==> config.mk <==
export PLATFORM = asap7
export DESIGN_NAME = multicycle_cu
export DESIGN_NICKNAME = d
export VERILOG_FILES = /design/src/rtl/cu_pkg.sv /design/src/rtl/cu_decoder.sv /design/src/rtl/multicycle_cu.sv
export SDC_FILE = /design/constraint.sdc
export NUM_CORES = 1
export LEC_CHECK = 0
export BUFFER_PORTS_ARGS = -buffer_cell BUFx2_ASAP7_75t_R
export CAP_MARGIN = 5
export CORE_MARGIN = 1
export CORE_UTILIZATION = 59
export CORNER = WC
export DETAILED_ROUTE_END_ITERATION = 8
export PLACE_DENSITY = 0.86
export SLEW_MARGIN = 20
export SYNTH_ARGS = -nofsm -noshare
export SYNTH_HDL_FRONTEND = slang
export SYNTH_SLANG_ARGS = --single-unit
==> constraint.sdc <==
# times in ps, capacitances in fF
create_clock -name clk -period 1100 [get_ports clk]
set_input_delay 275 -clock clk [delete_from_list [all_inputs] [get_ports clk]]
set_output_delay 275 -clock clk [all_outputs]
set_load 1 [all_outputs]
==> src/rtl/cu_pkg.sv <==
// Shared types for the multi-cycle accumulator CPU control unit:
// opcodes, ALU function codes, FSM states and the decoded control bundle.
package cu_pkg;

    localparam int OP_CLA = 1;
    localparam int OP_COM = 2;
    localparam int OP_SHR = 3;
    localparam int OP_CSL = 4;
    localparam int OP_STP = 5;
    localparam int OP_ADD = 6;
    localparam int OP_STA = 7;
    localparam int OP_LDA = 8;
    localparam int OP_JMP = 9;
    localparam int OP_BAN = 10;

    localparam logic [2:0] ALU_ADD = 3'b000;
    localparam logic [2:0] ALU_CSL = 3'b100;
    localparam logic [2:0] ALU_SHR = 3'b101;
    localparam logic [2:0] ALU_COM = 3'b110;

    localparam logic [1:0] SEL_MEM = 2'b00;
    localparam logic [1:0] SEL_ALU = 2'b01;

    typedef enum logic [2:0] {
        S_IDLE,
        S_FETCH,
        S_DECODE,
        S_EXEC,
        S_MEM,
        S_WB,
        S_HALT
    } state_e;

    typedef struct packed {
        logic [2:0] alu_op;
        logic [1:0] sel12;
        logic [1:0] sel34;
        logic       is_cla;
        logic       is_alu;
        logic       is_jmp;
        logic       is_ban;
        logic       is_stp;
        logic       is_add;
        logic       is_lda;
        logic       is_sta;
        logic       illegal;
    } ctrl_t;

    function automatic logic is_mem_op(input ctrl_t c);
        return c.is_add | c.is_lda | c.is_sta;
    endfunction

endpackage

==> src/rtl/cu_decoder.sv <==
// Combinational opcode decoder: opcode -> control bundle.
// Unknown opcodes come out with only the illegal flag set.
module cu_decoder
    import cu_pkg::*;
#(
    parameter int OPW = 6
) (
    input  logic [OPW-1:0] op,
    output ctrl_t          ctrl
);

    always_comb begin
        ctrl = '0;
        unique case (op)
            OPW'(OP_CLA): ctrl.is_cla = 1'b1;
            OPW'(OP_COM): begin
                ctrl.is_alu = 1'b1;
                ctrl.alu_op = ALU_COM;
                ctrl.sel12  = SEL_ALU;
            end
            OPW'(OP_SHR): begin
                ctrl.is_alu = 1'b1;
                ctrl.alu_op = ALU_SHR;
                ctrl.sel12  = SEL_ALU;
            end
            OPW'(OP_CSL): begin
                ctrl.is_alu = 1'b1;
                ctrl.alu_op = ALU_CSL;
                ctrl.sel12  = SEL_ALU;
            end
            OPW'(OP_STP): ctrl.is_stp = 1'b1;
            OPW'(OP_ADD): begin
                ctrl.is_add = 1'b1;
                ctrl.alu_op = ALU_ADD;
                ctrl.sel12  = SEL_ALU;
            end
            OPW'(OP_STA): ctrl.is_sta = 1'b1;
            OPW'(OP_LDA): begin
                ctrl.is_lda = 1'b1;
                ctrl.sel12  = SEL_MEM;
            end
            OPW'(OP_JMP): ctrl.is_jmp = 1'b1;
            OPW'(OP_BAN): begin
                ctrl.is_ban = 1'b1;
                ctrl.sel34  = SEL_ALU;
            end
            default: ctrl.illegal = 1'b1;
        endcase
    end

endmodule

==> src/rtl/multicycle_cu.sv <==
// Multi-cycle FETCH/DECODE/EXEC/MEM/WB sequencer with req/ack memory timeout.
// Define MULTICYCLE_CU_ILLEGAL_TRAP_EN to halt with err on undefined opcodes.
module multicycle_cu
    import cu_pkg::*;
#(
    parameter int OPW     = 6,
    parameter int ALU_OPW = 3,
    parameter int SEL_W   = 2,
    parameter int MEM_TO  = 15
) (
    input  logic               clk,
    input  logic               rst,
    input  logic               start,
    input  logic [OPW-1:0]     ir_in,
    input  logic               acc_neg,
    input  logic               mem_ack,
    output logic               mem_req,
    output logic               mem_we,
    output logic               ir_load,
    output logic               pc_inc,
    output logic               pc_load,
    output logic               pc_rst,
    output logic               acc_wr_en,
    output logic               acc_rst,
    output logic [ALU_OPW-1:0] alu_op,
    output logic               alu_carry_in,
    output logic [SEL_W-1:0]   mux1_select,
    output logic [SEL_W-1:0]   mux2_select,
    output logic [SEL_W-1:0]   mux3_select,
    output logic [SEL_W-1:0]   mux4_select,
    output logic               halted,
    output logic               err,
    output logic [2:0]         state
);

    state_e     cur;
    state_e     nxt;
    ctrl_t      dec;
    ctrl_t      ctrl_q;
    logic [7:0] wait_cnt;
    logic       timeout;
    logic       err_set;
    logic       err_clr;
    logic       unused_bits;

    cu_decoder #(.OPW(OPW)) u_dec (
        .op   (ir_in),
        .ctrl (dec)
    );

    assign timeout      = (wait_cnt == 8'(MEM_TO - 1));
    assign alu_op       = ALU_OPW'(ctrl_q.alu_op);
    assign mux1_select  = SEL_W'(ctrl_q.sel12);
    assign mux2_select  = SEL_W'(ctrl_q.sel12);
    assign mux3_select  = SEL_W'(ctrl_q.sel34);
    assign mux4_select  = SEL_W'(ctrl_q.sel34);
    assign alu_carry_in = 1'b0;
    assign halted       = (cur == S_HALT);
    assign state        = cur;
    assign unused_bits  = ^{ctrl_q.is_stp, ctrl_q.illegal, dec.illegal};

    always_ff @(posedge clk or posedge rst) begin
        if (rst) begin
            cur      <= S_IDLE;
            ctrl_q   <= '0;
            wait_cnt <= '0;
            err      <= 1'b0;
        end else begin
            cur <= nxt;
            if (cur == S_DECODE)
                ctrl_q <= dec;
            // restart the wait count on every entry to an access state
            if (nxt != cur)
                wait_cnt <= '0;
            else if (cur == S_FETCH || cur == S_MEM)
                wait_cnt <= wait_cnt + 8'd1;
            if (err_set)
                err <= 1'b1;
            else if (err_clr)
                err <= 1'b0;
        end
    end

    always_comb begin
        nxt       = cur;
        mem_req   = 1'b0;
        mem_we    = 1'b0;
        ir_load   = 1'b0;
        pc_inc    = 1'b0;
        pc_load   = 1'b0;
        pc_rst    = 1'b0;
        acc_wr_en = 1'b0;
        acc_rst   = 1'b0;
        err_set   = 1'b0;
        err_clr   = 1'b0;
        unique case (cur)
            S_IDLE: begin
                if (start)
                    nxt = S_FETCH;
            end
            S_FETCH: begin
                mem_req = 1'b1;
                if (mem_ack) begin
                    ir_load = 1'b1;
                    pc_inc  = 1'b1;
                    nxt     = S_DECODE;
                end else if (timeout) begin
                    err_set = 1'b1;
                    nxt     = S_HALT;
                end
            end
            S_DECODE: begin
                if (dec.is_stp) begin
                    pc_rst = 1'b1;
                    nxt    = S_HALT;
                end
`ifdef MULTICYCLE_CU_ILLEGAL_TRAP_EN
                else if (dec.illegal) begin
                    err_set = 1'b1;
                    nxt     = S_HALT;
                end
`endif
                else begin
                    nxt = S_EXEC;
                end
            end
            S_EXEC: begin
                acc_rst   = ctrl_q.is_cla;
                acc_wr_en = ctrl_q.is_alu;
                pc_load   = ctrl_q.is_jmp | (ctrl_q.is_ban & acc_neg);
                nxt       = is_mem_op(ctrl_q) ? S_MEM : S_FETCH;
            end
            S_MEM: begin
                mem_req = 1'b1;
                mem_we  = ctrl_q.is_sta;
                if (mem_ack) begin
                    nxt = ctrl_q.is_sta ? S_FETCH : S_WB;
                end else if (timeout) begin
                    err_set = 1'b1;
                    nxt     = S_HALT;
                end
            end
            S_WB: begin
                acc_wr_en = 1'b1;
                nxt       = S_FETCH;
            end
            S_HALT: begin
                if (start) begin
                    err_clr = 1'b1;
                    nxt     = S_FETCH;
                end
            end
            default: nxt = S_IDLE;
        endcase
    end

endmodule

Word level (Yosys, flattened, before mapping) --
Cells that the tools add are included.
Word-level totals: register bits after elaboration 26, input bits 11, output and inout bits 25, word-level logic and storage cells 81
Cells by class: $add $sub $neg 1, eq/ne operators 18, multiplexer cells 37, bitwise logic cells 4, reductions and logical operators 8
Operators with widths (count):
- $mux W1 | 25
- $eq A6 B3 Y1 const B | 4
- $mux W3 | 7
- $eq A6 B4 Y1 const B | 3
- $pmux W3 S6 | 1
- $mux W8 | 2
- $eq A6 B2 Y1 const B | 2
- $eq A3 B3 Y1 const B | 3
- $pmux W3 S3 | 1
- $add A8 B1 Y8 const B | 1
- $eq A8 B4 Y1 const B | 1
- $eq A3 B2 Y1 const B | 2
- $eq A6 B1 Y1 const B | 1
- $reduce_bool A2 Y1 | 2
- $reduce_or A2 Y1 | 2
- $reduce_or A4 Y1 | 1
- $eq A3 B1 Y1 const B | 1
- $logic_not A3 Y1 | 1
- $ne A3 B3 Y1 | 1
- $or A1 B1 Y1 | 3
- $reduce_or A3 Y1 | 1
- $pmux W1 S2 | 1
- $and A1 B1 Y1 | 1
- $logic_or A1 B1 Y1 | 1

Depth between registers and ports, before layout --
Gate-level depths: netlist (run 1).
word-level depth 6, mapped depth 7, gate-level depth less buffers 5

Hierarchy --
From an unflattened synthesis (run 1), not the netlist that was laid out.
Second synthesis, totals: cells, all modules 207, area, all modules 26.988 um2
By module, submodules not included:
- multicycle_cu | instances 1, cells each 173, area each 23.824 um2, sequential area each 9.856 um2
- cu_decoder | instances 1, cells each 34, area each 3.164 um2, sequential area each 0.000 um2

Worst setup path after synthesis (run 1) --
OpenSTA, ideal clock, no wires.
kind input-to-output, start in mem_ack, end out pc_inc, arrival 410.2 ps, data required time 825.0 ps, slack 414.8 ps, stages 4, buffers on the path 1, path through INVx1 -> OR4x1 -> INVx1 -> BUFx2
Between the ends: longest elaborated chain between the ends 2
RTL lines:
- start, declared | RTL line multicycle_cu.sv:16 | input logic mem_ack,
- $mux W1 (2 in series)
- end, declared | RTL line multicycle_cu.sv:20 | output logic pc_inc,
Every way passes these cells.

Worst setup path in the final report (run 1) --
start in ir_in[2], end out pc_rst
Between the ends: longest elaborated chain between the ends 4
RTL lines:
- start, declared | RTL line multicycle_cu.sv:14 | input logic [OPW-1:0] ir_in,
- $eq A6 B3 Y1
- $mux W1 | RTL line cu_decoder.sv:14 | unique case (op)
- $mux W1 | RTL line multicycle_cu.sv:113 | if (dec.is_stp) begin
- $mux W1 | RTL line multicycle_cu.sv:96 | unique case (cur)
- end, declared | RTL line multicycle_cu.sv:22 | output logic pc_rst,
Every way passes these cells.

==> summary.md, run 1 <==
| Metric | Value |
|---|---|
| Outcome | `finished clean` |
| Die width | `8.07 um` |
| Clk slew on worst S/H paths | `56 ps` |
| Sequential fraction of the synthesis area | `38.3%` |
| WL M2 | `149 um` |
| Via count of the first global-routing pass | `1,493` |
| Clock sink count | `22` |
| Synth Flop Type | `DFFASRHQNx1` |
| Global-route wire length before repair | `629 um` |
| Top-count cell post-synth | `DFFASRHQNx1` |
| Actual slew at the worst max-slew pin | `215 ps` |
| # nets final | `214` |
| Ant. Diodes | `0` |
| Core area | `35.9 um2` |
| I/O pin total | `36` |
| Routed Antenna Nets | `0` |
| Fin crit period | `755 ps` |
| Max-slew violation count | `0` |
| Ys async rst share | `100%` |
| Layout Cells excl Fill | `246` |
| # DRC | `0` |
| Slowest library cell on the worst path | `OR5x2` |
| Initial DRC Count | `90` |
| Gp weighted congestion | `0.549` |
| H-tree depth | `1` |
| # rows | `22` |
| Synth Area per Inst | `0.134 um2` |
| Synthesis-stage register bit count | `22` |
| Synth area leaders | `DFFASRHQNx1, OR3x1, BUFx2, NAND2x1, OAI21x1` |
| Total negative slack | `0 ps` |
| HP Start | `alu_op[1]` |
| Die Ht | `8.07 um` |
| RSZ-0062 raised after global routing | `false` |
| Most used cell along the critical path | `BUFx2` |
| GRT Overall Usage | `7.17%` |
| Mapped cell area | `21.8 um2` |
| Crit-path max cell delay | `101 ps` |
| Power consumption | `66.8 uW` |
| Clock Latency Late Sink | `70 ps` |
| WHS Endpoint | `alu_op[1]` |
| M3 WL | `181 um` |
| Fin area | `25.1 um2` |
| CP arrival | `480 ps` |
| Startpoint Class | `input pin` |
| Power per Cell Area | `2670 nW/um2` |
| Pre-CTS setup slack | `346 ps` |
| Cells traversed along the worst timing path | `BUFx2 -> INVx1 -> OR5x2 -> NOR2x1 -> BUFx2` |
| Mapped Cells | `162` |
| M4 WL post-DR | `39 um` |
| Max Root-Sink Buffers | `2` |
| Setup crit end kind | `primary output` |
| Root Driver | `BUFx2` |
| Most frequent cells after synthesis | `DFFASRHQNx1, BUFx2, INVx1` |
| Total gr overflow | `0` |
| Postcts setup bufs | `0` |
| R2R depth | `5` |
| Drt total wl | `382 um` |
| Buffers on Ports | `30` |
| Die area | `65.2 um2` |
| Hold Path Cell Cnt | `1` |
| Post-synth cell types | `37` |
| Post-CTS resize count | `0` |
| Setup WS post-layout | `345 ps` |
| Final Setup Violations | `0` |
| Number of max-cap violations | `0` |
| WP data required | `825 ps` |
| Cell taking the most area after synthesis | `DFFASRHQNx1` |
| CP Class | `input pin to primary output` |
| Placed cell area | `24.7 um2` |
| Drt via density | `6.47` |
| Share of layout cells above drive strength 1 | `32.2%` |
| CTS Buf Count | `3` |
| Static Leak | `266 nW` |
| Max VDD drop | `0.935 mV` |
| Reg2Reg Launch Point | `state[1]` |
| Hold Buf Count CTS | `0` |
| Ys Warns | `1` |
| Worst r2r dst | `wait_cnt[7]` |
| Post-DP HPWL | `305 um` |
| Total number of vias | `1,592` |
| Initial core utilization | `60.6%` |
| Routed length per instance | `1.55 um` |
| CTS tree | `done` |
| Final clock skew | `6.64 ps` |
| Flop2flop setup slack | `539 ps` |
| First-pass DRT Iterations | `2` |
| Syn-to-layout area delta | `15.2%` |
| Layout Utilization | `69.8%` |
| Worst hold slack | `80.4 ps` |
| Max_slew headroom | `32.7%` |
| Hold crit path type | `register to register` |
| CP max FO | `4` |
| Placed cell count | `242` |
| Final hold violation count | `0` |
| Post-synth top area share | `38.3%` |
| Achievable clock frequency | `1.32 GHz` |
| Fin crit share | `68.7%` |
| Largest net degree at the start of global routing | `23` |
-- area by class of cell --
| class | count | area, um2 |
|---|---|---|
| Timing Repair Buffer | 31 | 2.26 |
| Tap cell | 44 | 1.28 |
| Multi-Input combinational cell | 100 | 10.8 |
| Inverter | 18 | 0.816 |
| Fill cell | 200 | 10.8 |
| Sequential cell | 22 | 8.34 |
| Tie cell | 27 | 1.18 |
| Clock buffer | 4 | 0.394 |
-- worst max-delay path: cells and delay by family --
family / cells / cell delay, ps
buffers and inverters: 3 / 83
AND/OR/NAND/NOR: 2 / 122
-- state kept, by name (all words and copies together), names as in the netlist --
register     count
alu_op           2
ctrl_q           6
err              1
mux1_select      1
mux3_select      1
state            3
wait_cnt         8
-- power by group --
group / total, mW / internal [mW] / switching, mW / leakage (nW)
Sequential: 0.0242 / 0.0178 / 0.00632 / 41.8
Clock: 0.00994 / 0.00459 / 0.00534 / 6.13
Combinational: 0.0327 / 0.0152 / 0.0173 / 218
Total: 0.0668 / 0.0376 / 0.0290 / 266
-- worst max path at each step --
stage	slack, ps	startpoint	end	cells past startpoint
after floorplan	415	mem_ack	pc_inc	4
after global placement	351	ir_in[2]	pc_rst	5
after detailed placement	346	ir_in[2]	pc_rst	5
after CTS	345	state[0]	pc_rst	4
after global routing	325	state[0]	pc_rst	4
final	345	ir_in[2]	pc_rst	5
-- kinds of logic (layout without fill, tap and decap cells) --
kind of cell	count (synthesis)	count (layout)	synth area share, %
AND/OR/NAND/NOR	68	68	29.7
buffers and inverters	38	53	11.7
AO/OA/AOI/OAI	27	27	16.2
flip-flops	22	22	38.3
XOR/XNOR	5	5	3.75
other	2	27	0.402
-- placed cells by master, fill, tap and decap left out, types with 3 or more instances in the layout --
cell type,Yosys,final
BUFx2,16,34
DFFASRHQNx1,22,22
TIEHIx1,1,22
INVx1,16,16
OR3x1,14,14
NAND2x1,10,10
AND3x1,9,9
OAI21x1,7,7
NOR2x1,6,6
AND4x1,6,6
OAI22x1,5,5
TIELOx1,1,5
OR4x1,4,4
OA21x2,4,4
AND2x2,4,4
XOR2x2,4,4
OR5x1,3,3
AND4x2,3,3
OR2x2,3,3
-- layer usage --
layer | up-vias | GRT usage [%] | part of all wire, %
M1 | 607 | - | -
M2 | 851 | 16.6 | 39
M3 | 112 | 14.2 | 47
M4 | 22 | 1.95 | 10
M5 | 0 | 2.25 | 2.9
M6 | 0 | 0 | 0
M7 | - | 0 | 0
Power figures use the tool's default switching activity.
==> inputs of run 2 (changes only) <==
- CORE_UTILIZATION: 59 -> 50
- PLACE_DENSITY: 0.86 -> 0.78
- clock period: 1100 -> 600 ps (I/O delays scaled with it)
==> summary.md, run 2 (synthesized netlist as in run 1, its figures left out) <==
| Metric | Value |
|---|---|
| Startpoint Class | `register (was input pin)` |
| CP arrival | `417 ps (was 480 ps)` |
| HP Start | `alu_op[0] (was alu_op[1])` |
| Worst hold slack | `81.1 ps (was 80.4 ps)` |
| Clk pwr share | `15.0% (was 14.9%)` |
| Commonest cells after routing, fill and taps aside | `BUFx2, DFFASRHQNx1, TIEHIx1, INVx1, OR3x1 (unchanged)` |
| Buffers on Ports | `30 (unchanged)` |
| Reg2Reg Launch Point | `state[0] (was state[1])` |
| Power consumption | `124 uW (was 66.8 uW)` |
| DR top layer | `M5 (unchanged)` |
| Commonest non-fill, non-tap cell in the layout | `BUFx2 (unchanged)` |
| Initial core utilization | `51.4% (was 60.6%)` |
| RSZ-0062 raised after global routing | `false (unchanged)` |
| Hold Buf Count CTS | `0 (unchanged)` |
| Hold Path Cell Cnt | `1 (unchanged)` |
| Fin crit period | `567 ps` |
| Achievable clock frequency | `1.76 GHz` |
| GRT Overall Usage | `7.05% (was 7.17%)` |
| Max Root-Sink Buffers | `2 (unchanged)` |
| Share of layout cells above drive strength 1 | `33.2% (was 32.2%)` |
| Slowest library cell on the worst path | `DFFASRHQNx1 (was OR5x2)` |
| Clock sink count | `22 (unchanged)` |
| CP Class | `register to primary output (was input pin to primary output)` |
| Total gr overflow | `0 (unchanged)` |
| Fin area | `25.4 um2 (was 25.1 um2)` |
| Final clock skew | `7.29 ps (was 6.64 ps)` |
| Worst r2r dst | `wait_cnt[6] (was wait_cnt[7])` |
| CP max FO | `12 (was 4)` |
| Max VDD drop | `1.33 mV (was 0.935 mV)` |
| Max-slew violation count | `0 (unchanged)` |
| Initial DRC Count | `32 (was 90)` |
| Flop2flop setup slack | `101 ps (was 539 ps)` |
| Routed length per instance | `1.64 um (was 1.55 um)` |
| Flop pwr share | `31.5% (was 36.2%)` |
| Actual slew at the worst max-slew pin | `169 ps (was 215 ps)` |
| Sw power | `54.4 uW (was 29.0 uW)` |
| Static Leak | `269 nW (was 266 nW)` |
| Multi-input gate area | `10.8 um2 (unchanged)` |
| WL M2 | `154 um (was 149 um)` |
| Placed cell area | `25.0 um2 (was 24.7 um2)` |
| Post-DP HPWL | `327 um (was 305 um)` |
| Total negative slack | `0 ps (unchanged)` |
| Register with the most flip-flops | `wait_cnt (unchanged)` |
| Setup crit end kind | `primary output (unchanged)` |
| Drt via density | `6.34 (was 6.47)` |
| Global-route wire length before repair | `682 um (was 629 um)` |
| Die area | `73.9 um2 (was 65.2 um2)` |
| WP data required | `450 ps (was 825 ps)` |
| CTS Buf Count | `3 (unchanged)` |
| Clock Latency Late Sink | `72 ps (was 70 ps)` |
| WHS Endpoint | `alu_op[0] (was alu_op[1])` |
| M4 WL post-DR | `39 um (unchanged)` |
| Drt total wl | `415 um (was 382 um)` |
| Total number of vias | `1,603 (was 1,592)` |
| M3 WL | `200 um (was 181 um)` |
| Gp weighted congestion | `0.512 (was 0.549)` |
| Hold crit path type | `register to register (unchanged)` |
| # DRC | `0 (unchanged)` |
| R2R depth | `6 (was 5)` |
| Final hold violation count | `0 (unchanged)` |
| Fillers | `244 (was 200)` |
| Core area | `42.3 um2 (was 35.9 um2)` |
| I/O pin total | `36 (unchanged)` |
| Power per Cell Area | `4890 nW/um2 (was 2670 nW/um2)` |
| Root Driver | `BUFx2 (unchanged)` |
| CTS tree | `done (unchanged)` |
| Most used cell along the critical path | `BUFx2 (unchanged)` |
| Cells traversed along the worst timing path | `BUFx2 -> OR4x1 -> INVx1 -> BUFx2 (was BUFx2 -> INVx1 -> OR5x2 -> NOR2x1 -> BUFx2)` |
| Largest net degree at the start of global routing | `15 (was 23)` |
| Largest register FFs | `8 (unchanged)` |
| # nets final | `217 (was 214)` |
| # rows | `24 (was 22)` |
| Crit-path max cell delay | `142 ps (was 101 ps)` |
| Die Ht | `8.60 um (was 8.07 um)` |
| Routed Antenna Nets | `0 (unchanged)` |
| Final Setup Violations | `0 (unchanged)` |
| Ant. Diodes | `0 (unchanged)` |
| Comb pwr share | `53.5% (was 48.9%)` |
| Fin crit share | `94.6%` |
| Syn-to-layout area delta | `16.7% (was 15.2%)` |
| Max_slew headroom | `47.2% (was 32.7%)` |
| First-pass DRT Iterations | `2 (unchanged)` |
| Clk slew on worst S/H paths | `58 ps (was 56 ps)` |
| Int Pwr | `69.7 uW (was 37.6 uW)` |
| FF+latch area | `8.34 um2 (unchanged)` |
| Post-CTS resize count | `0 (unchanged)` |
| Outcome | `finished clean (unchanged)` |
| Sw Share | `43.7% (was 43.3%)` |
| Number of max-cap violations | `0 (unchanged)` |
| Die width | `8.60 um (was 8.07 um)` |
| H-tree depth | `1 (unchanged)` |
| Via count of the first global-routing pass | `1,519 (was 1,493)` |
| Postcts setup bufs | `0 (unchanged)` |
-- run 2: cell count changes in the layout (fill, tap and decap cells not counted), sizes merged --
cell / previous run / this run
BUF: 35 / 38
-- run 2: how the worst max path moves through the flow --
stage	startpoint	end	slack, ps	cells past startpoint
6_report	state[0]	pc_inc	33	4
5_1_grt	state[0]	ir_load	14	4
4_1_cts	state[0]	pc_inc	29	4
3_5_place_dp	ir_in[2]	pc_rst	96	5
3_3_place_gp	ir_in[2]	pc_rst	100	5
2_1_floorplan	state[2]	wait_cnt[7]	133	5
-- run 2: through the flow --
step | utilization (%) | setup WS, ps | instances
final | 60.0 | 32.5 | 253
after global routing | 60.0 | 14.0 | 253
after CTS | 60.0 | 29.4 | 253
after detailed placement | 59.1 | 96.4 | 249
after global placement | 59.1 | 100 | 249
after floorplan | - | 133 | 187
-- run 2: cell type report --
type                            count  area share [%]
Multi-Input combinational cell    100            42.5
Sequential cell                    22            32.8
Inverter                           18            3.21
Tie cell                           27            4.65
Tap cell                           48            5.51
Timing Repair Buffer               34            9.75
Clock buffer                        4            1.55
-- run 2: power groups by stage --
stage	Sequential (mW)	Combinational, mW	Clock [mW]
2_1_floorplan	0.0382	0.0607	0
3_3_place_gp	0.0398	0.0660	0
3_5_place_dp	0.0400	0.0661	0
4_1_cts	0.0391	0.0665	0.0192
5_1_grt	0.0398	0.0698	0.0199
6_report	0.0391	0.0666	0.0187
-- run 2: layer usage --
| layer | GRT usage [%] | vias up |
|---|---|---|
| M6 | 0 | 0 |
| M5 | 3.22 | 0 |
| M1 | - | 613 |
| M7 | 0 | - |
| M3 | 13.2 | 102 |
| M4 | 2.19 | 26 |
| M2 | 15.9 | 862 |
-- run 2: worst max-delay path, delay by kind of cell, from the launching register on --
family | cells | cell delay, ps
DFF | 1 | 142
and+or+nand+nor | 1 | 71
buffers and inverters | 3 | 132
==> inputs of run 3 (changes only) <==
- ABC_AREA: default -> 1
- CAP_MARGIN: 5 -> 20
- CORE_UTILIZATION: 50 -> 51
- HOLD_SLACK_MARGIN: default -> 3.0
==> summary.md, run 3 <==
| Metric | Value |
|---|---|
| Clock sink count | `22 (unchanged)` |
| Total gr overflow | `0 (unchanged)` |
| Synth area leaders | `DFFASRHQNx1, NOR3x1, NOR2x1, BUFx2, INVx1 (was DFFASRHQNx1, OR3x1, BUFx2, NAND2x1, OAI21x1)` |
| Fin crit share | `94.1% (was 94.6%)` |
| Clk slew on worst S/H paths | `62 ps (was 58 ps)` |
| Via count of the first global-routing pass | `1,586 (was 1,519)` |
| Buf/Inv on CP | `3 (unchanged)` |
| GR peak layer | `M2 (unchanged)` |
| CTS Buf Count | `3 (unchanged)` |
| Max VDD drop | `1.59 mV (was 1.33 mV)` |
| Post-CTS resize count | `0 (unchanged)` |
| Mapped cell area | `25.4 um2 (was 21.8 um2)` |
| Synth Flop Type | `DFFASRHQNx1 (unchanged)` |
| Largest net degree at the start of global routing | `15 (unchanged)` |
| Mapped Cells | `193 (was 162)` |
| Drt via density | `5.70 (was 6.34)` |
| CP Class | `register to primary output (unchanged)` |
| Placed cell count | `278 (was 249)` |
| Post-synth cell types | `31 (was 37)` |
| Routed length per instance | `1.45 um (was 1.64 um)` |
| Gp weighted congestion | `0.519 (was 0.512)` |
| Die Ht | `9.05 um (was 8.60 um)` |
| CP arrival | `414 ps (was 417 ps)` |
| Die width | `9.05 um (was 8.60 um)` |
| Top-count cell post-synth | `INVx1 (was DFFASRHQNx1)` |
| Most frequent cells after synthesis | `INVx1, DFFASRHQNx1, BUFx2 (was DFFASRHQNx1, BUFx2, INVx1)` |
| Final Setup Violations | `0 (unchanged)` |
| Max-slew violation count | `0 (unchanged)` |
| Buffers on Ports | `30 (unchanged)` |
| Commonest cells after routing, fill and taps aside | `BUFx2, INVx1, DFFASRHQNx1, TIEHIx1, NOR2x1 (was BUFx2, DFFASRHQNx1, TIEHIx1, INVx1, OR3x1)` |
| Initial DRC Count | `16 (was 32)` |
| Final hold violation count | `0 (unchanged)` |
| Hold crit path type | `register to register (unchanged)` |
| Ant. Diodes | `0 (unchanged)` |
| Most used cell along the critical path | `BUFx2 (unchanged)` |
| Register with the most flip-flops | `wait_cnt (unchanged)` |
| WP depth | `6 (was 4)` |
| Cell taking the most area after synthesis | `DFFASRHQNx1 (unchanged)` |
| Power per Cell Area | `4930 nW/um2 (was 4890 nW/um2)` |
| R2R depth | `7 (was 6)` |
| CP max FO | `8 (was 12)` |
| RSZ-0062 raised after global routing | `false (unchanged)` |
| # nets final | `249 (was 217)` |
| M4 Usage GRT | `1.65% (was 2.19%)` |
| Outcome | `finished clean (unchanged)` |
| Crit-path max cell delay | `92 ps (was 142 ps)` |
| Hold Buf Count CTS | `0 (unchanged)` |
| First-pass DRT Iterations | `4 (was 2)` |
| Achievable clock frequency | `1.77 GHz (was 1.76 GHz)` |
| Synthesis-stage register bit count | `22 (unchanged)` |
| Share of layout cells above drive strength 1 | `30.4% (was 33.2%)` |
| Slowest library cell on the worst path | `DFFASRHQNx1 (unchanged)` |
| Worst path top cell family by delay | `buffers and inverters (was flip-flops)` |
| Root Driver | `BUFx2 (unchanged)` |
| Final clock skew | `8.53 ps (was 7.29 ps)` |
| CTS tree | `done (unchanged)` |
| Startpoint Class | `register (unchanged)` |
| Cells traversed along the worst timing path | `BUFx2 -> NOR2x1 -> NAND2x1 -> INVx1 -> AO21x1 -> BUFx2 (was BUFx2 -> OR4x1 -> INVx1 -> BUFx2)` |
| Post-DP HPWL | `344 um (was 327 um)` |
| Synth Area per Inst | `0.131 um2 (was 0.134 um2)` |
| Ys Warns | `1 (unchanged)` |
| Total negative slack | `0 ps (unchanged)` |
| Core area | `47.4 um2 (was 42.3 um2)` |
| Drt total wl | `415 um (unchanged)` |
| Layout Cells excl Fill | `287 (was 253)` |
| Clock Latency Late Sink | `73 ps (was 72 ps)` |
| Commonest non-fill, non-tap cell in the layout | `BUFx2 (unchanged)` |
| Number of max-cap violations | `0 (unchanged)` |
| M2 usage | `15.3% (was 15.9%)` |
| # rows | `25 (was 24)` |
| M3 GRT Util | `12.4% (was 13.2%)` |
| Routed Antenna Nets | `0 (unchanged)` |
| GRT Overall Usage | `6.60% (was 7.05%)` |
| # DRC | `0 (unchanged)` |
| Initial core utilization | `53.5% (was 51.4%)` |
| Max_slew headroom | `45.5% (was 47.2%)` |
| Global-route wire length before repair | `685 um (was 682 um)` |
| Die area | `81.9 um2 (was 73.9 um2)` |
| Setup crit end kind | `primary output (unchanged)` |
| Actual slew at the worst max-slew pin | `175 ps (was 169 ps)` |
| I/O pin total | `36 (unchanged)` |
| Total number of vias | `1,637 (was 1,603)` |
| WP data required | `450 ps (about the same)` |
| Ys async rst share | `100% (unchanged)` |
| Fin crit period | `564 ps (was 567 ps)` |
| Static Leak | `299 nW (was 269 nW)` |
| Hold Path Cell Cnt | `2 (was 1)` |
| Sequential fraction of the synthesis area | `32.9% (was 38.3%)` |
| Largest register FFs | `8 (unchanged)` |
| Post-synth top area share | `32.9% (was 38.3%)` |
| H-tree depth | `1 (unchanged)` |
| Syn-to-layout area delta | `13.5% (was 16.7%)` |
| Max Root-Sink Buffers | `2 (unchanged)` |
| Power consumption | `142 uW (was 124 uW)` |
run 3: cell types whose count changed after synthesis, moves of 4 or more:
| cell | previous run | this run |
|---|---|---|
| OAI22x1 | 5 | 0 |
| AND4x1 | 6 | 0 |
| AND2x2 | 4 | 9 |
| NOR3x1 | 0 | 10 |
| NAND2x1 | 10 | 14 |
| INVx1 | 16 | 30 |
| AOI21x1 | 2 | 8 |
| AO32x1 | 1 | 7 |
| OR4x1 | 4 | 0 |
| BUFx2 | 16 | 20 |
| AO21x1 | 2 | 9 |
| OR3x1 | 14 | 1 |
| NOR2x1 | 6 | 18 |
run 3: path summary, 6_finish.rpt:
check / slack, ps / to / from
max in group asynchronous: 361 / state[1] / rst
min in group asynchronous: 108 / mux3_select[0] / rst
max: 36 / acc_wr_en / state[0]
min: 98 / alu_op[0] / alu_op[0]
min reg2reg: 98 / alu_op[0] / alu_op[0]
max reg2reg: 105 / wait_cnt[7] / state[0]
run 3: layout make-up:
type | count | area (um2)
clock buffer | 3 | 0.219
clock inverter | 1 | 0.0729
fill | 270 | 18.6
inverter | 33 | 1.69
multi-input combinational | 112 | 12.9
sequential | 22 | 8.34
tap | 50 | 1.46
tie | 27 | 1.18
timing repair buffer | 39 | 2.95
run 3: kinds of logic (layout without fill, tap and decap cells):
family | count (synthesis) | count (layout) | share of synthesized area (%)
AND/OR/NAND/NOR | 70 | 70 | 31.3
buffers and inverters | 57 | 76 | 16.0
other | 2 | 27 | 0.345
AO/OA/AOI/OAI | 36 | 36 | 15.7
flip-flops | 22 | 22 | 32.9
XOR/XNOR | 6 | 6 | 3.79
run 3: metal layers:
layer | wire length [um] | part of all wire, %
M2 | 158 | 38
M3 | 200 | 48
M4 | 39 | 9.4
M5 | 16 | 3.9
M6 | 0 | 0
M7 | 0 | 0
run 3: tightest hold or removal path: cells and delay by family, from the launching register on:
family	cells	cell delay, ps
AOI/OAI and AO/OA	1	30
buffers and inverters	1	15
DFF	1	88
run 3: repair_timing:
| action | 4_1_cts | 5_1_grt |
|---|---|---|
| endpoints found under the hold margin | 0 | 0 |
| setup endpoints to repair | 0 | 2 |
| setup buffers | 0 | 5 |
run 3: stage by stage:
stage	instance area, um2	worst slack, ps	util [%]	hold WS (ps)
after CTS	28.3	4.36	59.8	98.9
final	28.8	35.5	60.8	97.9
after detailed placement	28.0	89.3	59.2	101
after global placement	28.0	97.8	59.2	99.3
after global routing	28.8	18.2	60.8	102
after floorplan	26.5	172	-	96.7
run 3: where the power goes:
part	leakage, nW	switching, mW	internal [mW]
logic	253	0.0594	0.0345
registers	42.5	0.00303	0.0295
clock network	3.89	0.0106	0.00464
total	299	0.0730	0.0686
